Note: the PDK is modified. The flow below ran on ASAP7 with modified .lib files, in which the cells' delays, pin capacitances and power were randomly rescaled. The results are therefore not those of the original ASAP7. The other PDK files (.lef, .gds, wire RC) are unchanged.

File: config.mk
export PLATFORM = asap7
export DESIGN_NAME = crossing_scheduler_flat
export DESIGN_NICKNAME = d
export VERILOG_FILES = /design/src/rtl/crossing_scheduler_if.sv /design/src/rtl/crossing_scheduler.sv /design/src/flat_wrapper.sv
export SDC_FILE = /design/constraint.sdc
export NUM_CORES = 1
export LEC_CHECK = 0
export BUFFER_PORTS_ARGS = -buffer_cell BUFx4_ASAP7_75t_R
export CAP_MARGIN = 5
export CORE_UTILIZATION = 56
export CORNER = TC
export CTS_CLUSTER_DIAMETER = 40
export DETAILED_ROUTE_END_ITERATION = 10
export GPL_TIMING_DRIVEN = 0
export PLACE_DENSITY = 0.78
export SYNTH_ARGS = -nofsm -noshare
export SYNTH_HDL_FRONTEND = slang
export SYNTH_SLANG_ARGS = --single-unit
export TC_NLDM_LIB_FILES = /design/modified/asap7sc7p5t_AO_RVT_TT_nldm_211120.lib /design/modified/asap7sc7p5t_INVBUF_RVT_TT_nldm_220122.lib /design/modified/asap7sc7p5t_OA_RVT_TT_nldm_211120.lib /design/modified/asap7sc7p5t_SIMPLE_RVT_TT_nldm_211120.lib /design/modified/asap7sc7p5t_SEQ_RVT_TT_nldm_220123.lib
File: constraint.sdc
# times in ps, capacitances in fF
create_clock -name sysClk -period 1035 [get_ports sysClk]
set_input_delay 207 -clock sysClk [delete_from_list [all_inputs] [get_ports sysClk]]
set_output_delay 207 -clock sysClk [all_outputs]
set_load 0.5 [all_outputs]
File: src/rtl/crossing_scheduler_if.sv
// -----------------------------------------------------------------------------
// crossing_scheduler_if
//
// Bundles the crossing scheduler's control inputs and light outputs.
//
// Signals:
//   tick       - one-cycle strobe per blink period (from the blinker)
//   pedReq     - one-cycle strobe from the debounced pedestrian button
//   mode       - level: 0 normal cycling, 1 night flashing
//   lightA     - road A light code (0 red, 1 green, 2 yellow, 3 off)
//   lightB     - road B light code, same encoding
//   walk       - pedestrian walk indication
//   pedPending - latched pedestrian request not yet served
//   phase      - current scheduler state code (debug / LED display)
//
// Modports:
//   master - the side producing tick/pedReq/mode and consuming the lights
//   slave  - the scheduler itself
// -----------------------------------------------------------------------------
interface crossing_scheduler_if;
    logic       tick;
    logic       pedReq;
    logic       mode;
    logic [1:0] lightA;
    logic [1:0] lightB;
    logic       walk;
    logic       pedPending;
    logic [2:0] phase;

    modport master (
        output tick,
        output pedReq,
        output mode,
        input  lightA,
        input  lightB,
        input  walk,
        input  pedPending,
        input  phase
    );

    modport slave (
        input  tick,
        input  pedReq,
        input  mode,
        output lightA,
        output lightB,
        output walk,
        output pedPending,
        output phase
    );
endinterface

File: src/rtl/crossing_scheduler.sv
// -----------------------------------------------------------------------------
// crossing_scheduler
//
// Phase sequencer for a two-way road crossing with one pedestrian crossing.
// Road A, road B and pedestrian walk requests share the crossing; every state
// is timed by one down-counter measured in blink ticks. A night mode flashes
// both roads yellow.
//
// Ports:
//   sysClk  - system clock, all logic on the rising edge
//   sysRstb - asynchronous active-low reset, released on the next rising edge
//   bus     - crossing_scheduler_if.slave (tick, pedReq, mode in;
//             lightA, lightB, walk, pedPending, phase out)
//
// Input semantics: tick and pedReq are strobes sampled on every rising edge
// they are high; there is no edge detection, so a tick held high for k cycles
// counts as k ticks. mode is a level and is acted on in the cycle it is seen.
// -----------------------------------------------------------------------------
module crossing_scheduler #(
    parameter int C_INT_GREEN  = 10,
    parameter int C_INT_YELLOW = 2,
    parameter int C_INT_CLEAR  = 1,
    parameter int C_INT_WALK   = 5,
    parameter int C_CNT_W      = 8
) (
    input  logic                   sysClk,
    input  logic                   sysRstb,
    crossing_scheduler_if.slave    bus
);

    typedef enum logic [2:0] {
        ALL_RED  = 3'd0,
        GREEN_A  = 3'd1,
        YELLOW_A = 3'd2,
        GREEN_B  = 3'd3,
        YELLOW_B = 3'd4,
        WALK     = 3'd5,
        FLASH    = 3'd6
    } state_t;

    localparam logic [1:0] L_RED    = 2'd0;
    localparam logic [1:0] L_GREEN  = 2'd1;
    localparam logic [1:0] L_YELLOW = 2'd2;
    localparam logic [1:0] L_OFF    = 2'd3;

    // Interval reload values. An interval of 0 behaves as 1 so every state
    // lasts at least one tick and the counter never has to wrap.
    localparam logic [C_CNT_W-1:0] LD_GREEN  = C_CNT_W'((C_INT_GREEN  < 1) ? 1 : C_INT_GREEN);
    localparam logic [C_CNT_W-1:0] LD_YELLOW = C_CNT_W'((C_INT_YELLOW < 1) ? 1 : C_INT_YELLOW);
    localparam logic [C_CNT_W-1:0] LD_CLEAR  = C_CNT_W'((C_INT_CLEAR  < 1) ? 1 : C_INT_CLEAR);
    localparam logic [C_CNT_W-1:0] LD_WALK   = C_CNT_W'((C_INT_WALK   < 1) ? 1 : C_INT_WALK);
    localparam logic [C_CNT_W-1:0] CNT_ONE   = C_CNT_W'(1);

    state_t             state;
    logic [C_CNT_W-1:0] cnt;
    logic               nextDir;     // 0: road A gets the next green, 1: road B
    logic               walkDone;    // a walk already ran in this clearance
    logic               flashPh;     // 0: yellow, 1: off while flashing
    logic               pedPending;

    logic               expire;

    // The tick that sees cnt == 1 is the last tick of the current state.
    assign expire = bus.tick && (cnt == CNT_ONE);

    // -------------------------------------------------------------------------
    // State machine and interval counter
    // -------------------------------------------------------------------------
    always_ff @(posedge sysClk or negedge sysRstb) begin
        if (!sysRstb) begin
            state      <= ALL_RED;
            cnt        <= LD_CLEAR;
            nextDir    <= 1'b0;
            walkDone   <= 1'b0;
            flashPh    <= 1'b0;
            pedPending <= 1'b0;
        end else begin
            // Requests are latched anywhere but WALK; the WALK-entry clear
            // further down overrides a request arriving on that same edge.
            if (bus.pedReq && (state != WALK)) begin
                pedPending <= 1'b1;
            end

            // Timed states count down on each tick; transitions below reload.
            if (bus.tick && (state != FLASH)) begin
                cnt <= cnt - 1'b1;
            end

            case (state)
                GREEN_A: begin
                    // Night mode cuts the green short without waiting for a tick.
                    if (bus.mode || expire) begin
                        state <= YELLOW_A;
                        cnt   <= LD_YELLOW;
                    end
                end

                YELLOW_A: begin
                    if (expire) begin
                        state   <= ALL_RED;
                        cnt     <= LD_CLEAR;
                        nextDir <= 1'b1;
                    end
                end

                GREEN_B: begin
                    if (bus.mode || expire) begin
                        state <= YELLOW_B;
                        cnt   <= LD_YELLOW;
                    end
                end

                YELLOW_B: begin
                    if (expire) begin
                        state   <= ALL_RED;
                        cnt     <= LD_CLEAR;
                        nextDir <= 1'b0;
                    end
                end

                ALL_RED: begin
                    if (expire) begin
                        if (bus.mode) begin
                            state   <= FLASH;
                            cnt     <= LD_CLEAR;
                            flashPh <= 1'b0;
                        end else if (pedPending && !walkDone) begin
                            state      <= WALK;
                            cnt        <= LD_WALK;
                            pedPending <= 1'b0;
                        end else begin
                            // walkDone only guards one clearance; a road
                            // green re-arms the pedestrian phase.
                            state    <= nextDir ? GREEN_B : GREEN_A;
                            cnt      <= LD_GREEN;
                            walkDone <= 1'b0;
                        end
                    end
                end

                WALK: begin
                    // Back through ALL_RED with walkDone set, so the road that
                    // was due still gets its green before another walk.
                    if (expire) begin
                        state    <= ALL_RED;
                        cnt      <= LD_CLEAR;
                        walkDone <= 1'b1;
                    end
                end

                FLASH: begin
                    if (!bus.mode) begin
                        state   <= ALL_RED;
                        cnt     <= LD_CLEAR;
                        flashPh <= 1'b0;
                    end else if (bus.tick) begin
                        flashPh <= ~flashPh;
                    end
                end

                default: begin
                    state <= ALL_RED;
                    cnt   <= LD_CLEAR;
                end
            endcase
        end
    end

    // -------------------------------------------------------------------------
    // Output decode from registered state
    // -------------------------------------------------------------------------
    logic [1:0] lightAComb;
    logic [1:0] lightBComb;
    logic       walkComb;

    always_comb begin
        lightAComb = L_RED;
        lightBComb = L_RED;
        walkComb   = 1'b0;
        case (state)
            GREEN_A:  lightAComb = L_GREEN;
            YELLOW_A: lightAComb = L_YELLOW;
            GREEN_B:  lightBComb = L_GREEN;
            YELLOW_B: lightBComb = L_YELLOW;
            WALK:     walkComb   = 1'b1;
            FLASH: begin
                lightAComb = flashPh ? L_OFF : L_YELLOW;
                lightBComb = flashPh ? L_OFF : L_YELLOW;
            end
            default: begin
                lightAComb = L_RED;
                lightBComb = L_RED;
            end
        endcase
    end

    assign bus.lightA     = lightAComb;
    assign bus.lightB     = lightBComb;
    assign bus.walk       = walkComb;
    assign bus.pedPending = pedPending;
    assign bus.phase      = state;

endmodule

File: src/flat_wrapper.sv
// flat-port wrapper written by rule: the top's interface ports become plain ports
module crossing_scheduler_flat 
#(
    parameter int C_INT_GREEN  = 10,
    parameter int C_INT_YELLOW = 2,
    parameter int C_INT_CLEAR  = 1,
    parameter int C_INT_WALK   = 5,
    parameter int C_CNT_W      = 8
)
  (sysClk, sysRstb, bus_tick, bus_pedReq, bus_mode, bus_lightA, bus_lightB, bus_walk, bus_pedPending, bus_phase);
  crossing_scheduler_if bus_i ();
  input  logic sysClk;
  input  logic sysRstb;
  input wire logic [$bits(bus_i.tick)-1:0] bus_tick;
  input wire logic [$bits(bus_i.pedReq)-1:0] bus_pedReq;
  input wire logic [$bits(bus_i.mode)-1:0] bus_mode;
  output wire logic [$bits(bus_i.lightA)-1:0] bus_lightA;
  output wire logic [$bits(bus_i.lightB)-1:0] bus_lightB;
  output wire logic [$bits(bus_i.walk)-1:0] bus_walk;
  output wire logic [$bits(bus_i.pedPending)-1:0] bus_pedPending;
  output wire logic [$bits(bus_i.phase)-1:0] bus_phase;
  assign bus_i.tick = bus_tick;
  assign bus_i.pedReq = bus_pedReq;
  assign bus_i.mode = bus_mode;
  assign bus_lightA = bus_i.lightA;
  assign bus_lightB = bus_i.lightB;
  assign bus_walk = bus_i.walk;
  assign bus_pedPending = bus_i.pedPending;
  assign bus_phase = bus_i.phase;
  crossing_scheduler #(.C_INT_GREEN(C_INT_GREEN), .C_INT_YELLOW(C_INT_YELLOW), .C_INT_CLEAR(C_INT_CLEAR), .C_INT_WALK(C_INT_WALK), .C_CNT_W(C_CNT_W)) u_core (.sysClk(sysClk), .sysRstb(sysRstb), .bus(bus_i));
endmodule
File: asap7_excerpts/config.mk
# Some lines of asap7/config.mk
# A value set with ?= is a default, which the design's own settings replace.
export DONT_USE_CELLS          = *x1p*_ASAP7* *xp*_ASAP7*
export DONT_USE_CELLS          += SDF* ICG*
export IO_PLACER_H             ?= M4
export IO_PLACER_V             ?= M5
export PLACE_DENSITY ?= 0.60
export MIN_ROUTING_LAYER       ?= M2
export MIN_CLK_ROUTING_LAYER   ?= M4
export MAX_ROUTING_LAYER       ?= M7
File: asap7_excerpts/tech.lef
# Some lines of asap7/lef/asap7_tech_1x_201209.lef
LAYER M2
  TYPE ROUTING ;
  DIRECTION HORIZONTAL ;
  WIDTH 0.018 ;
  PITCH 0.045 0.036 ;
END M2
LAYER M3
  TYPE ROUTING ;
  DIRECTION VERTICAL ;
  PITCH 0.036 ;
  WIDTH 0.018 ;
END M3
LAYER M4
  TYPE ROUTING ;
  DIRECTION HORIZONTAL ;
  PITCH 0.048 ;
  WIDTH 0.024 ;
END M4
LAYER M5
  TYPE ROUTING ;
  DIRECTION VERTICAL ;
  PITCH 0.048 ;
  WIDTH 0.024 ;
END M5
LAYER M6
  TYPE ROUTING ;
  DIRECTION HORIZONTAL ;
  PITCH 0.064 ;
  WIDTH 0.032 ;
END M6
LAYER M7
  TYPE ROUTING ;
  DIRECTION VERTICAL ;
  PITCH 0.064 ;
  WIDTH 0.032 ;
  TYPE ROUTING ;
  DIRECTION VERTICAL ;
END M7
# Some lines of asap7/lef/asap7sc7p5t_28_R_1x_220121a.lef
SITE asap7sc7p5t
  CLASS CORE ;
  SIZE 0.054 BY 0.270 ;
END asap7sc7p5t
File: asap7_excerpts/setRC.tcl
# Some lines of asap7/setRC.tcl
# Resistance in kohm and capacitance in fF, per um of wire. Final timing uses extracted values instead.
set_layer_rc -layer M2 -resistance 4.62311E-02 -capacitance 1.84542E-01
set_layer_rc -layer M3 -resistance 3.63251E-02 -capacitance 1.53955E-01
set_layer_rc -layer M4 -resistance 2.03083E-02 -capacitance 1.89434E-01
set_layer_rc -layer M5 -resistance 1.93005E-02 -capacitance 1.71593E-01
set_layer_rc -layer M6 -resistance 1.18619E-02 -capacitance 1.76146E-01
set_layer_rc -layer M7 -resistance 1.25311E-02 -capacitance 1.47030E-01
set_wire_rc -signal -resistance 3.23151E-02 -capacitance 1.73323E-01
set_wire_rc -clock -resistance 5.13971E-02 -capacitance 1.44549E-01
File: asap7_excerpts/modified/cells.lib
/* modified .lib (not the original values) */
/* Excerpt of the modified library that the flow read. It holds, for a selection of cell families,
   the type with the most total area after synthesis (run 1). It also covers part of the worst setup
   path after layout (run 1). Some of that path's arcs have their delay table, with only the index
   points near the path's slews and loads. The other tables are samples, cut to their first index
   points. All files have the units and conditions of the first. Other cells, attributes and tables
   are omitted. */
/* /design/modified/asap7sc7p5t_AO_RVT_TT_nldm_211120.lib (modified) */
library (asap7sc7p5t_AO_RVT_TT_nldm_211120) {
  delay_model : table_lookup;
  capacitive_load_unit (1,ff);
  leakage_power_unit : "1pW";
  time_unit : "1ps";
  voltage_unit : "1V";
  nom_voltage : 0.7;
  lu_table_template (delay_template_7x7_x1) {
    variable_1 : input_net_transition;
    variable_2 : total_output_net_capacitance;
  }
  power_lut_template (power_template_7x7_x1) {
    variable_1 : input_transition_time;
    variable_2 : total_output_net_capacitance;
  }
  cell (AO21x1_ASAP7_75t_R) {
    area : 0.08748;
    leakage_power () {
      value : 76.4398;
    }
    pin (Y) {
      direction : output;
      function : "(A1 * A2) + (B)";
      timing () {
        related_pin : "A1";
        timing_sense : positive_unate;
        timing_type : combinational;
        cell_rise (delay_template_7x7_x1) {
          index_1 ("5, 10");
          index_2 ("0.72, 1.44");
          values ( \
            "21.7088, 25.9696", \
            "23.1512, 27.41" \
          );
        }
      }
      internal_power () {
        related_pin : "B";
        when : "(!A1 * !A2)";
        rise_power (power_template_7x7_x1) {
          index_1 ("5, 10, 20");
          index_2 ("0.72, 1.44, 2.88");
          values ( \
            "0.174855, 0.181868, 0.18761", \
            "0.167658, 0.174275, 0.180228", \
            "0.160606, 0.166183, 0.173695" \
          );
        }
      }
    }
    pin (A1) {
      direction : input;
      capacitance : 0.539344;
      rise_capacitance : 0.539344;
      fall_capacitance : 0.531055;
    }
    pin (A2) {
      direction : input;
      capacitance : 0.552919;
      rise_capacitance : 0.552919;
      fall_capacitance : 0.552522;
    }
    pin (B) {
      direction : input;
      capacitance : 0.553615;
      rise_capacitance : 0.547575;
      fall_capacitance : 0.553615;
    }
  }
}
/* /design/modified/asap7sc7p5t_INVBUF_RVT_TT_nldm_220122.lib (modified) */
library (asap7sc7p5t_INVBUF_RVT_TT_nldm_211120) {
  lu_table_template (delay_template_7x7_x1) {
    variable_1 : input_net_transition;
    variable_2 : total_output_net_capacitance;
  }
  cell (BUFx2_ASAP7_75t_R) {
    area : 0.0729;
    pin (Y) {
      direction : output;
      function : "A";
      timing () {
        related_pin : "A";
        timing_sense : positive_unate;
        timing_type : combinational;
        cell_fall (delay_template_7x7_x1) {
          index_1 ("10, 20, 40, 80");
          index_2 ("2.88, 5.76, 11.52");
          values ( \
            "35.0693, 43.017, 57.6319", \
            "40.4968, 48.3434, 63.1123", \
            "50.4666, 58.4456, 73.1193", \
            "64.2425, 72.6322, 87.4643" \
          );
        }
      }
    }
    pin (A) {
      direction : input;
      capacitance : 0.507565;
      rise_capacitance : 0.507565;
      fall_capacitance : 0.507518;
    }
  }
  cell (BUFx3_ASAP7_75t_R) {
    area : 0.08748;
    leakage_power () {
      value : 225.1;
    }
    pin (Y) {
      direction : output;
      function : "A";
    }
    pin (A) {
      direction : input;
      capacitance : 0.59811;
      rise_capacitance : 0.59811;
      fall_capacitance : 0.598088;
    }
  }
  cell (BUFx4_ASAP7_75t_R) {
    area : 0.10206;
    pin (Y) {
      direction : output;
      function : "A";
      timing () {
        related_pin : "A";
        timing_sense : positive_unate;
        timing_type : combinational;
        cell_fall (delay_template_7x7_x1) {
          index_1 ("5, 10, 20");
          index_2 ("2.88, 5.76");
          values ( \
            "39.6138, 45.1199", \
            "42.1201, 47.5941", \
            "47.5235, 53.0164" \
          );
        }
      }
    }
    pin (A) {
      direction : input;
      capacitance : 0.511813;
      rise_capacitance : 0.511813;
      fall_capacitance : 0.511664;
    }
  }
  cell (BUFx4f_ASAP7_75t_R) {
    area : 0.11664;
    pin (Y) {
      direction : output;
      function : "A";
      timing () {
        related_pin : "A";
        timing_sense : positive_unate;
        timing_type : combinational;
        cell_fall (delay_template_7x7_x1) {
          index_1 ("20, 40, 80");
          index_2 ("2.88, 5.76, 11.52");
          values ( \
            "34.6409, 39.1706, 47.0342", \
            "44.0138, 48.7476, 56.76", \
            "56.8624, 61.9245, 70.1798" \
          );
        }
      }
    }
    pin (A) {
      direction : input;
      capacitance : 0.95398;
      rise_capacitance : 0.95398;
      fall_capacitance : 0.953562;
    }
  }
  cell (INVx1_ASAP7_75t_R) {
    area : 0.04374;
    leakage_power () {
      value : 61.9021;
    }
    pin (Y) {
      direction : output;
      function : "!A";
      timing () {
        related_pin : "A";
        timing_sense : negative_unate;
        timing_type : combinational;
        cell_rise (delay_template_7x7_x1) {
          index_1 ("5, 10, 20");
          index_2 ("0.72, 1.44, 2.88");
          values ( \
            "8.01229, 11.4158, 18.0676", \
            "10.0913, 13.4744, 20.083", \
            "13.4481, 17.7116, 24.5509" \
          );
        }
      }
    }
    pin (A) {
      direction : input;
      capacitance : 0.545537;
      rise_capacitance : 0.545537;
      fall_capacitance : 0.545289;
    }
  }
}
/* /design/modified/asap7sc7p5t_OA_RVT_TT_nldm_211120.lib (modified) */
library (asap7sc7p5t_OA_RVT_TT_nldm_211120) {
  lu_table_template (delay_template_7x7_x1) {
    variable_1 : input_net_transition;
    variable_2 : total_output_net_capacitance;
  }
  cell (OA21x2_ASAP7_75t_R) {
    area : 0.10206;
    leakage_power () {
      value : 104.915;
    }
    pin (Y) {
      direction : output;
      function : "(A1 * B) + (A2 * B)";
      timing () {
        related_pin : "A1";
        timing_sense : positive_unate;
        timing_type : combinational;
        cell_rise (delay_template_7x7_x1) {
          index_1 ("5, 10");
          index_2 ("1.44, 2.88");
          values ( \
            "22.297, 26.1955", \
            "23.9047, 27.8005" \
          );
        }
      }
    }
    pin (A1) {
      direction : input;
      capacitance : 0.482575;
      rise_capacitance : 0.476016;
      fall_capacitance : 0.482575;
    }
    pin (A2) {
      direction : input;
      capacitance : 0.508855;
      rise_capacitance : 0.508014;
      fall_capacitance : 0.508855;
    }
    pin (B) {
      direction : input;
      capacitance : 0.498209;
      rise_capacitance : 0.498209;
      fall_capacitance : 0.491647;
    }
  }
}
/* /design/modified/asap7sc7p5t_SIMPLE_RVT_TT_nldm_211120.lib (modified) */
library (asap7sc7p5t_SIMPLE_RVT_TT_nldm_211120) {
  lu_table_template (delay_template_7x7_x1) {
    variable_1 : input_net_transition;
    variable_2 : total_output_net_capacitance;
  }
  power_lut_template (power_template_7x7_x1) {
    variable_1 : input_transition_time;
    variable_2 : total_output_net_capacitance;
  }
  cell (AND2x2_ASAP7_75t_R) {
    area : 0.08748;
    leakage_power () {
      value : 143.795;
    }
    pin (Y) {
      direction : output;
      function : "(A * B)";
      timing () {
        related_pin : "B";
        timing_sense : positive_unate;
        timing_type : combinational;
        cell_fall (delay_template_7x7_x1) {
          index_1 ("40, 80");
          index_2 ("1.44, 2.88");
          values ( \
            "45.6322, 50.3663", \
            "59.0988, 64.1422" \
          );
        }
      }
      internal_power () {
        related_pin : "B";
        rise_power (power_template_7x7_x1) {
          index_1 ("5, 10");
          index_2 ("1.44, 2.88");
          values ( \
            "0.329182, 0.344085", \
            "0.322824, 0.337563" \
          );
        }
      }
    }
    pin (A) {
      direction : input;
      capacitance : 0.44466;
      rise_capacitance : 0.44466;
      fall_capacitance : 0.432495;
    }
    pin (B) {
      direction : input;
      capacitance : 0.484216;
      rise_capacitance : 0.483943;
      fall_capacitance : 0.484216;
    }
  }
  cell (NAND2x1_ASAP7_75t_R) {
    area : 0.08748;
    leakage_power () {
      value : 69.339;
    }
    pin (Y) {
      direction : output;
      function : "(!A) + (!B)";
      timing () {
        related_pin : "A";
        timing_sense : negative_unate;
        timing_type : combinational;
        cell_rise (delay_template_7x7_x1) {
          index_1 ("5, 10, 20");
          index_2 ("0.72, 1.44, 2.88");
          values ( \
            "13.1789, 16.9435, 24.286", \
            "15.3575, 19.2456, 26.5636", \
            "20.0034, 23.8182, 31.2269" \
          );
        }
      }
    }
    pin (A) {
      direction : input;
      capacitance : 1.24763;
      rise_capacitance : 1.24763;
      fall_capacitance : 1.202;
    }
    pin (B) {
      direction : input;
      capacitance : 1.24782;
      rise_capacitance : 1.24594;
      fall_capacitance : 1.24782;
    }
  }
  cell (NOR2x1_ASAP7_75t_R) {
    area : 0.08748;
    leakage_power () {
      value : 51.6996;
    }
    pin (Y) {
      direction : output;
      function : "(!A * !B)";
      timing () {
        related_pin : "A";
        timing_sense : negative_unate;
        timing_type : combinational;
        cell_rise (delay_template_7x7_x1) {
          index_1 ("5, 10, 20");
          index_2 ("0.72, 1.44, 2.88");
          values ( \
            "13.6743, 17.808, 25.9515", \
            "15.8897, 20.056, 28.2419", \
            "19.407, 24.0431, 32.2728" \
          );
        }
      }
    }
    pin (A) {
      direction : input;
      capacitance : 0.971319;
      rise_capacitance : 0.934831;
      fall_capacitance : 0.971319;
    }
    pin (B) {
      direction : input;
      capacitance : 0.986665;
      rise_capacitance : 0.986665;
      fall_capacitance : 0.984269;
    }
  }
  cell (OR3x1_ASAP7_75t_R) {
    area : 0.08748;
    leakage_power () {
      value : 103.726;
    }
    pin (Y) {
      direction : output;
      function : "(A) + (B) + (C)";
      timing () {
        related_pin : "A";
        timing_sense : positive_unate;
        timing_type : combinational;
        cell_rise (delay_template_7x7_x1) {
          index_1 ("5, 10");
          index_2 ("0.72, 1.44");
          values ( \
            "10.7768, 13.2556", \
            "12.1341, 14.6083" \
          );
        }
      }
    }
    pin (A) {
      direction : input;
      capacitance : 0.567849;
      rise_capacitance : 0.567849;
      fall_capacitance : 0.565836;
    }
    pin (B) {
      direction : input;
      capacitance : 0.53094;
      rise_capacitance : 0.520073;
      fall_capacitance : 0.53094;
    }
    pin (C) {
      direction : input;
      capacitance : 0.531214;
      rise_capacitance : 0.519334;
      fall_capacitance : 0.531214;
    }
  }
  cell (TIEHIx1_ASAP7_75t_R) {
    area : 0.04374;
    leakage_power () {
      value : 0.517331;
    }
    pin (H) {
      direction : output;
      function : "1";
    }
  }
  cell (XNOR2x2_ASAP7_75t_R) {
    area : 0.16038;
    leakage_power () {
      value : 193.96;
    }
    pin (Y) {
      direction : output;
      function : "(A * B) + (!A * !B)";
      timing () {
        related_pin : "A";
        timing_sense : positive_unate;
        timing_type : combinational;
        when : "B";
        cell_rise (delay_template_7x7_x1) {
          index_1 ("5, 10");
          index_2 ("1.44, 2.88");
          values ( \
            "18.9925, 22.1977", \
            "19.9939, 23.1987" \
          );
        }
      }
    }
    pin (A) {
      direction : input;
      capacitance : 0.855936;
      rise_capacitance : 0.852186;
      fall_capacitance : 0.855936;
    }
    pin (B) {
      direction : input;
      capacitance : 0.827506;
      rise_capacitance : 0.827506;
      fall_capacitance : 0.735478;
    }
  }
}
/* /design/modified/asap7sc7p5t_SEQ_RVT_TT_nldm_220123.lib (modified) */
library (asap7sc7p5t_SEQ_RVT_TT_nldm_220123) {
  lu_table_template (delay_template_7x7) {
    variable_1 : input_net_transition;
    variable_2 : total_output_net_capacitance;
  }
  power_lut_template (passive_power_template_7x1) {
    variable_1 : input_transition_time;
  }
  cell (DFFASRHQNx1_ASAP7_75t_R) {
    area : 0.37908;
    leakage_power () {
      value : 176.019;
    }
    pin (QN) {
      direction : output;
      function : "IQN";
      timing () {
        related_pin : "CLK";
        timing_sense : non_unate;
        timing_type : rising_edge;
        cell_fall (delay_template_7x7) {
          index_1 ("40, 80");
          index_2 ("0.72, 1.44");
          values ( \
            "95.1952, 104.012", \
            "107.576, 116.421" \
          );
        }
      }
    }
    pin (CLK) {
      direction : input;
      capacitance : 0.439754;
      rise_capacitance : 0.439754;
      fall_capacitance : 0.438041;
      internal_power () {
        when : "(!D * !RESETN * !SETN * !QN)";
        rise_power (passive_power_template_7x1) {
          index_1 ("5, 10");
          values ( \
            "0.411202, 0.406726" \
          );
        }
      }
    }
    pin (D) {
      direction : input;
      capacitance : 0.533595;
      rise_capacitance : 0.533595;
      fall_capacitance : 0.530817;
    }
    pin (RESETN) {
      direction : input;
      capacitance : 0.7028;
      rise_capacitance : 0.7028;
      fall_capacitance : 0.700458;
    }
    pin (SETN) {
      direction : input;
      capacitance : 1.02548;
      rise_capacitance : 1.02338;
      fall_capacitance : 1.02548;
    }
    ff (IQN,IQNN) {
      clear : "!SETN";
      clocked_on : "CLK";
      next_state : "!D";
      preset : "!RESETN";
    }
  }
}
(results with the modified .lib)
# --- Cells and area after synthesis (run 1), for the excerpt's cell types ---
synth_cell_usage:
  columns: ["lib_cell", "count", "total_area_um2"]
  rows:
  - ["DFFASRHQNx1", 15, 5.686]
  - ["AND2x2", 11, 0.962]
  - ["AO21x1", 11, 0.962]
  - ["OA21x2", 8, 0.816]
  - ["NAND2x1", 9, 0.787]
  - ["INVx1", 12, 0.525]
  - ["OR3x1", 6, 0.525]
  - ["XNOR2x2", 3, 0.481]
  - ["BUFx3", 3, 0.262]
  - ["NOR2x1", 3, 0.262]
  - ["BUFx4f", 2, 0.233]
  - ["BUFx2", 2, 0.146]
  - ["TIEHIx1", 1, 0.044]
  - ["other types (23)", 45, 5.934]
  - ["all cells", 131, 17.627]

# --- Cell delays on the worst setup path of the routed design (run 1) ---
# Extracted parasitics: loads include the wires, and delays are computed at the effective capacitance, not at the whole load.
layout_launch:
  kind: "reg2out"
  launch_clock_arrival_ps: 68.1
layout_path_arcs:
  columns: ["lib_cell", "pins", "edge_in_out", "wire_delay_in_ps", "input_transition_ps", "load_cap_fF", "cell_delay_ps", "out_arrival_ps"]
  rows:
  - ["DFFASRHQNx1", "CLK -> QN", "rise -> fall", 0.0, 42.3, 1.01, 99.4, 167.5]
  - ["BUFx4f", "A -> Y", "fall -> fall", 0.1, 35.5, 9.00, 50.5, 218.2]
  - ["BUFx2", "A -> Y", "fall -> fall", 0.8, 32.4, 8.41, 60.4, 279.4]
  - ["AND2x2", "B -> Y", "fall -> fall", 2.2, 53.2, 0.54, 47.1, 328.6]
  - ["BUFx4", "A -> Y", "fall -> fall", 0.0, 13.1, 0.63, 39.5, 368.2]
layout_path_end:
  arrival_ps: 368.2
  t_required_ps: 828.0
  slack_ps: 459.8

(results with the modified .lib)
==> flow_summary.json, run 1 <==
{
  "cts_resized": 0,
  "portBuffers": 12,
  "grt_pass1_wl_um": 579,
  "grt_max_degree": 16,
  "slew_headroom": 0.715,
  "n_antenna_cell": 0,
  "cts_inserted_buffers": 3,
  "critPathCaptureType": "primary output",
  "core_sq_um": 30.0,
  "netlist.area_leader.share": 0.323,
  "skew_ps": 5.21,
  "drtAntennaViolNets": 0,
  "synth_seq_cells": 15,
  "fin_util": 0.701,
  "cts_buffer_depth": 2,
  "setup.worst_path.class": "register to primary output",
  "grt_pass1_vias": 1261,
  "vias": 1336,
  "setup_viol": 0,
  "detail_route.wl_per_cell_um": 1.70,
  "critPathArrivalTime_ps": 368,
  "hold_class": "register to register",
  "synth_cells": 131,
  "cp_max_fo": 10,
  "rsz0062_at_grt": "no",
  "clkLatencyLatePin_ps": 69,
  "vdd_drop_max_v": 0.00416,
  "slew_viol_final": 0,
  "tightest_slew_ps": 91.1,
  "first_pass_iters": 2,
  "fin_crit_sh": 0.556,
  "finalSetupTns_ps": 0,
  "gp_congestion": 0.490,
  "ys_types": 36,
  "clock.fmax_ghz": 1.74,
  "ctsHoldBuffers": 0,
  "critPathLaunchType": "register",
  "busiest_layer": "M2",
  "cts.htree.levels": 1,
  "nets": 167,
  "first_iter_violations": 27,
  "via_per_inst": 6.65,
  "die_w_um": 7.61,
  "die_area_sq_um": 57.9,
  "maxCapViolCount": 0,
  "post-cts-setup-buffers": 0,
  "initial_core_util": 0.587,
  "required_ps": 828,
  "drc_errors": 0,
  "drive_gt1_frac": 0.404,
  "p_leak_nw": 13.0,
  "place_hpwl_um": 261,
  "yosys.area.top_type": "DFFASRHQNx1",
  "overflow": 0,
  "yosys-top-cells-area": "DFFASRHQNx1 (32%), AND2x2 (5.5%), AO21x1 (5.5%), OA21x2 (4.6%), NAND2x1 (4.5%)",
  "power.density_nw_per_um2": 8170,
  "pin_count": 14,
  "track_usage": 0.0761,
  "gr-usage-m3": 0.161,
  "synth_top_flop_cell": "DFFASRHQNx1",
  "synth-async-reset-ratio": 1.00,
  "fill_cells": 157,
  "routed_wl_um": 342,
  "seq_area_frac_synth": 0.323,
  "rows": 20,
  "synth_warnings": 1,
  "m4_usage": 0.0198,
  "dieHeight_um": 7.61,
  "hold_viol_final": 0,
  "syn_area_per_cell_sq_um": 0.135,
  "clkSlewWorstSetupHoldPaths_ps": 42,
  "status": "completed",
  "cts.sinks": 15,
  "root_buffer": "BUFx2",
  "cts_tree": "done",
  "min_period_ps": 575,
  "grt.m2_usage": 0.172,
  "synth_area_sq_um": 17.6,
  "area_growth_syn_to_layout_pct": 19.4
}
[where the power goes]
part	leakage (nW)	total (mW)	internal, mW	switching, mW
Sequential	1.57	0.0476	0.0391	0.00848
Combinational	10.8	0.109	0.0709	0.0380
Clock	0.563	0.0156	0.00979	0.00585
Total	13.0	0.172	0.120	0.0523
[cells in the final DEF (no fill, tap or decap), types with 2 or more instances in the layout]
cell         netlist  layout
DFFASRHQNx1       15      15
TIEHIx1            1      15
INVx1             12      12
BUFx4              0      12
AND2x2            11      11
AO21x1            11      11
NAND2x1            9       9
OA21x2             8       8
OR3x1              6       6
AND3x1             6       6
AOI21x1            5       5
BUFx2              2       5
OA211x2            5       5
BUFx3              3       3
OAI21x1            3       3
NOR2x1             3       3
OA31x2             3       3
XNOR2x2            3       3
OAI22x1            3       3
BUFx4f             2       2
OR4x1              2       2
AND3x2             2       2
OR2x2              2       2
[cells by family (layout without fill, tap and decap cells)]
family | Yosys count | in the layout | synth area share
compound gates | 44 | 44 | 0.307
xor+xnor | 4 | 4 | 0.0364
buf+inv | 21 | 37 | 0.0786
flops | 15 | 15 | 0.323
other cells | 1 | 15 | 0.00248
simple gates | 46 | 46 | 0.253
[cells in the mapped netlist, types with 2 or more instances]
master,instances
AND2x2,11
AND3x1,6
AND3x2,2
AO21x1,11
AOI21x1,5
BUFx2,2
BUFx3,3
BUFx4f,2
DFFASRHQNx1,15
INVx1,12
NAND2x1,9
NOR2x1,3
OA211x2,5
OA21x2,8
OA31x2,3
OAI21x1,3
OAI22x1,3
OR2x2,2
OR3x1,6
OR4x1,2
XNOR2x2,3
[per-layer routing]
layer	wire length, um	up-vias
M1	-	506
M2	123	750
M3	180	69
M4	30	11
M5	8	0
M6	0	0
M7	0	-
[per-stage QoR]
step	setup slack (ps)	total power, mW	instances	hold WS [ps]	cell area [sq um]
floorplan	600	0.140	145	85.8	18.2
global placement	552	0.156	197	88.8	20.6
detailed placement	550	0.157	197	88.9	20.6
CTS	462	0.172	201	86.2	21.1
global route	450	0.177	201	88.3	21.1
finish	460	0.172	201	87.0	21.1
[critical path, cell delays in order (launching register included)]
cell         delay, ps
DFFASRHQNx1         99
BUFx4f              51
BUFx2               60
AND2x2              47
BUFx4               40
[area by class of cell]
class	instances	area, sq um	area share
inverter	13	0.598	0.0284
tie	15	0.656	0.0312
tap	40	1.17	0.0554
buffer	8	0.787	0.0374
sequential	15	5.69	0.270
timing repair buffer	12	1.22	0.0582
multi-input combinational	94	10.5	0.499
clock buffer	4	0.423	0.0201
[final timing paths]
path | startpoint | endpoint | slack (ps) | cells past startpoint
max | u_core.bus.phase[0] | bus_lightB[1] | 460 | 4
min | u_core.nextDir | u_core.nextDir | 87 | 1
max reg2reg | u_core.cnt[3] | u_core.cnt[2] | 672 | 6
min reg2reg | u_core.nextDir | u_core.nextDir | 87 | 1
max in group asynchronous | sysRstb | u_core.cnt[0] | 853 | 1
min in group asynchronous | sysRstb | u_core.cnt[1] | 128 | 1
[state kept, by name (all words and copies together), names as in the netlist]
signal and cells:
u_core.walkDone 1, u_core.cnt 8, u_core.nextDir 1, u_core.bus.phase 3
u_core.flashPh 1, u_core.bus.pedPending 1
(Power assumes the default switching activity.)
==> inputs of run 2 (changes only) <==
- CORE_UTILIZATION: 56 -> 53
- PLACE_DENSITY: 0.78 -> 0.77
- clock period: 1035 -> 510 ps (I/O delays scaled with it)
(results with the modified .lib)
==> flow_summary.json, run 2 (same netlist as run 1, synthesis figures left out) <==
{
  "status": "completed",
  "grt_pass1_vias": 1271,
  "cts_buffer_depth": 2,
  "pin_count": 14,
  "cts_tree": "done",
  "critPathLaunchType": "register",
  "via_per_inst": 6.69,
  "hold_viol_final": 0,
  "first_pass_iters": 2,
  "die_w_um": 7.77,
  "skew_ps": 4.95,
  "required_ps": 408,
  "gp_congestion": 0.483,
  "fin_crit_sh": 0.920,
  "die_area_sq_um": 60.3,
  "track_usage": 0.0737,
  "fin_ws_ps": 41.1,
  "drtAntennaViolNets": 0,
  "grt_pass1_wl_um": 571,
  "min_period_ps": 469,
  "place_hpwl_um": 257,
  "area_growth_syn_to_layout_pct": 19.8,
  "initial_core_util": 0.543,
  "maxCapViolCount": 0,
  "layout_common_cells": "DFFASRHQNx1 (15), TIEHIx1 (15), INVx1 (12), BUFx4 (12)",
  "finalSetupTns_ps": 0,
  "nets": 167,
  "pre_cts_ws_ps": 129,
  "detail_route.wl_per_cell_um": 1.66,
  "setup_viol": 0,
  "final_area_sq_um": 21.1,
  "cts.htree.levels": 1,
  "cts_inserted_buffers": 3,
  "grt_max_degree": 16,
  "p_leak_nw": 13.0,
  "hold_class": "input port to async pin",
  "vdd_drop_max_v": 0.00905,
  "placed_area_sq_um": 20.7,
  "drc_errors": 0,
  "slew_headroom": 0.723,
  "largest_reg_flops": 8,
  "clock.fmax_ghz": 2.13,
  "slew_viol_final": 0,
  "rsz0062_at_grt": "no",
  "regMostFlops": "u_core.cnt",
  "n_antenna_cell": 0,
  "drive_gt1_frac": 0.404,
  "critPathCaptureType": "primary output",
  "dieHeight_um": 7.77,
  "setup.worst_path.class": "register to primary output",
  "routed_wl_um": 336,
  "tightest_slew_ps": 88.5,
  "cts_resized": 0,
  "overflow": 0,
  "cp_max_fo": 10,
  "core_sq_um": 32.5,
  "critPathArrivalTime_ps": 367,
  "clkLatencyLatePin_ps": 68,
  "rows": 21,
  "portBuffers": 12,
  "power.density_nw_per_um2": 16500,
  "vias": 1359,
  "first_iter_violations": 32,
  "ctsHoldBuffers": 0,
  "cts.sinks": 15,
  "root_buffer": "BUFx2",
  "post-cts-setup-buffers": 0,
  "clkSlewWorstSetupHoldPaths_ps": 43
}
run 2: report_power, final:
part,switching [mW],internal (mW),leakage (nW)
clock network,0.0115,0.0199,0.563
logic,0.0768,0.144,10.8
registers,0.0174,0.0793,1.57
total,0.106,0.243,13.0
run 2: worst max-delay path, stage by stage (launching register included):
cell and delay (ps):
DFFASRHQNx1 100, BUFx4f 51, BUFx2 60, AND2x2 47, BUFx4 40
run 2: per-layer routing:
layer	global-route usage	part of all wire	up-vias	routed length (um)
M1	-	-	506	-
M5	0.0124	0.021	0	7
M2	0.162	0.35	740	119
M6	0	0	0	0
M4	0.0175	0.083	15	28
M3	0.164	0.54	98	180
M7	0	0	-	0
run 2: layout make-up:
| class | count | area [sq um] |
|---|---|---|
| Fill cell | 183 | 11.3 |
| Inverter | 13 | 0.598 |
| Clock buffer | 4 | 0.423 |
| Timing Repair Buffer | 12 | 1.22 |
| Sequential cell | 15 | 5.69 |
| Tap cell | 42 | 1.22 |
| Buffer | 8 | 0.787 |
| Tie cell | 15 | 0.656 |
| Multi-Input combinational cell | 94 | 10.5 |
run 2: per-stage QoR:
stage          utilization  instances  power, mW  hold slack, ps
5_1_grt              0.650        203      0.359            19.4
3_5_place_dp         0.637        199      0.318            89.6
4_1_cts              0.650        203      0.349            25.0
3_3_place_gp         0.637        199      0.316            88.9
6_report             0.650        203      0.349            24.4
2_1_floorplan            -        145      0.283            61.7
run 2: worst paths after layout:
kind / startpoint / to / slack, ps / cells after the start
setup / recovery: u_core.bus.phase[0] / bus_lightB[1] / 41 / 4
min in group sysClk: bus_mode / u_core.bus.phase[0] / 66 / 3
setup reg to reg: u_core.cnt[3] / u_core.cnt[0] / 144 / 4
max in group asynchronous: sysRstb / u_core.cnt[0] / 432 / 1
hold / removal: sysRstb / u_core.flashPh / 24 / 1
hold reg to reg: u_core.nextDir / u_core.nextDir / 87 / 1
==> inputs of run 3 (changes only) <==
- CORE_MARGIN: unset -> 1.5
(results with the modified .lib)
==> flow_summary.json, run 3 (same netlist as run 1, synthesis figures left out) <==
{
  "finalSetupTns_ps": 0,
  "critPathArrivalTime_ps": 371,
  "grt_pass1_vias": 1274,
  "vdd_drop_max_v": 0.00973,
  "p_sw_uw": 106,
  "required_ps": 408,
  "nets": 167,
  "hold_class": "input port to async pin",
  "pre_cts_ws_ps": 130,
  "root_buffer": "BUFx2",
  "critPathLaunchType": "register",
  "cp.depth": 4,
  "hold_viol_final": 0,
  "place_hpwl_um": 264,
  "pwr-share-clk": 0.110,
  "cts_resized": 0,
  "seqCellArea_sq_um": 5.69,
  "min_period_ps": 473,
  "n_antenna_cell": 0,
  "path_cells": "BUFx4f, BUFx2, AND2x2, BUFx4",
  "crit_path_max_incr_delay_ps": 101,
  "routed_wl_um": 340,
  "initial_core_util": 0.570,
  "maxCapViolCount": 0,
  "portBuffers": 12,
  "detail_route.wl_per_cell_um": 1.69,
  "grt_max_degree": 16,
  "vias": 1314,
  "cts.sinks": 15,
  "track_usage": 0.0576,
  "seqPwrFrac": 0.270,
  "clock.fmax_ghz": 2.11,
  "largest_reg_flops": 8,
  "worstSetupStartpoint": "u_core.bus.phase[0]",
  "status": "completed",
  "core_sq_um": 30.9,
  "ctsHoldBuffers": 0,
  "fill_cells": 157,
  "power.density_nw_per_um2": 16800,
  "cts.htree.levels": 1,
  "fin_ws_ps": 36.7,
  "pin_count": 14,
  "p_int_uw": 250,
  "overflow": 0,
  "drtAntennaViolNets": 0,
  "wl_m2_um": 127,
  "clkLatencyLatePin_ps": 71,
  "die_w_um": 8.77,
  "setup.worst_path.class": "register to primary output",
  "gp_congestion": 0.505,
  "setup_viol": 0,
  "cts_inserted_buffers": 3,
  "slew_viol_final": 0,
  "critPathCaptureType": "primary output",
  "rsz0062_at_grt": "no",
  "drc_errors": 0,
  "skew_ps": 7.56,
  "p_leak_nw": 13.2,
  "multi_input_area_sq_um": 10.5,
  "cp_max_fo": 10,
  "power_frac_comb": 0.620,
  "cts_buffer_depth": 2,
  "r2r.worst_path.cells": 6,
  "slew_headroom": 0.724,
  "die_area_sq_um": 76.9,
  "cpLargestDelayFamily": "buffers and inverters",
  "via_per_inst": 6.54,
  "r2r_end": "u_core.cnt[2]",
  "post-cts-setup-buffers": 0,
  "first_iter_violations": 50,
  "tightest_slew_ps": 88.3,
  "dieHeight_um": 8.77,
  "layout_common_cells": "DFFASRHQNx1 (15), TIEHIx1 (15), INVx1 (12), BUFx4 (12)",
  "grt_pass1_wl_um": 583,
  "regMostFlops": "u_core.cnt",
  "first_pass_iters": 2,
  "switching_share": 0.299,
  "route.m3.wl_um": 173,
  "clkSlewWorstSetupHoldPaths_ps": 48,
  "slowest_stage": "DFFASRHQNx1",
  "fin_crit_sh": 0.928,
  "worst-path-buf-inv": 3,
  "area_growth_syn_to_layout_pct": 20.1,
  "drive_gt1_frac": 0.404,
  "regToRegStartpoint": "u_core.cnt[3]",
  "rows": 20,
  "reg2reg_slack_ps": 147,
  "cts_tree": "done",
  "dr_wl_m4_um": 29
}
run 3: per-layer routing:
layer  vias to the layer above  global-route usage  part of all wire
M3                          81               0.121              0.51
M2                         715               0.127              0.37
M4                          12              0.0144             0.085
M1                         506                   -                 -
M7                           -                   0                 0
M5                           0              0.0169             0.026
M6                           0                   0                 0
run 3: cell type report:
cell class,instances,share of cell area
buffer,8,0.0372
sequential,15,0.269
timing repair buffer,12,0.0579
tap,40,0.0551
clock buffer,4,0.0255
multi-input combinational,94,0.497
tie,15,0.0310
inverter,13,0.0282
run 3: how the worst max path moves through the flow:
stage               endpoint
6_report       bus_lightB[1]
4_1_cts        bus_lightB[1]
3_3_place_gp   bus_lightB[1]
2_1_floorplan  u_core.cnt[0]
3_5_place_dp   bus_lightB[1]
5_1_grt        bus_lightB[1]
run 3: worst register-to-register path, stage by stage, from the launching register on:
cell         delay (ps)
DFFASRHQNx1         134
NAND3x1              68
OR5x1                34
BUFx6f               30
NOR2x1               28
AO32x1               46
BUFx2                31
run 3: power by group through the flow:
stage	Clock, mW	Sequential [mW]	Combinational [mW]
3_5_place_dp	0	0.0985	0.220
3_3_place_gp	0	0.0977	0.219
5_1_grt	0.0409	0.0976	0.229
6_report	0.0393	0.0962	0.221
4_1_cts	0.0396	0.0963	0.221
2_1_floorplan	0	0.0962	0.187
run 3: stage by stage:
step           total power [mW]  cell area, sq um  std cells  hold WS, ps   util
2_1_floorplan             0.283              18.2        145         61.7      -
3_3_place_gp              0.316              20.6        197         88.9  0.667
3_5_place_dp              0.319              20.6        197         89.0  0.667
4_1_cts                   0.357              21.2        201         20.6  0.685
5_1_grt                   0.367              21.2        201         16.5  0.685
6_report                  0.356              21.2        201         18.8  0.685
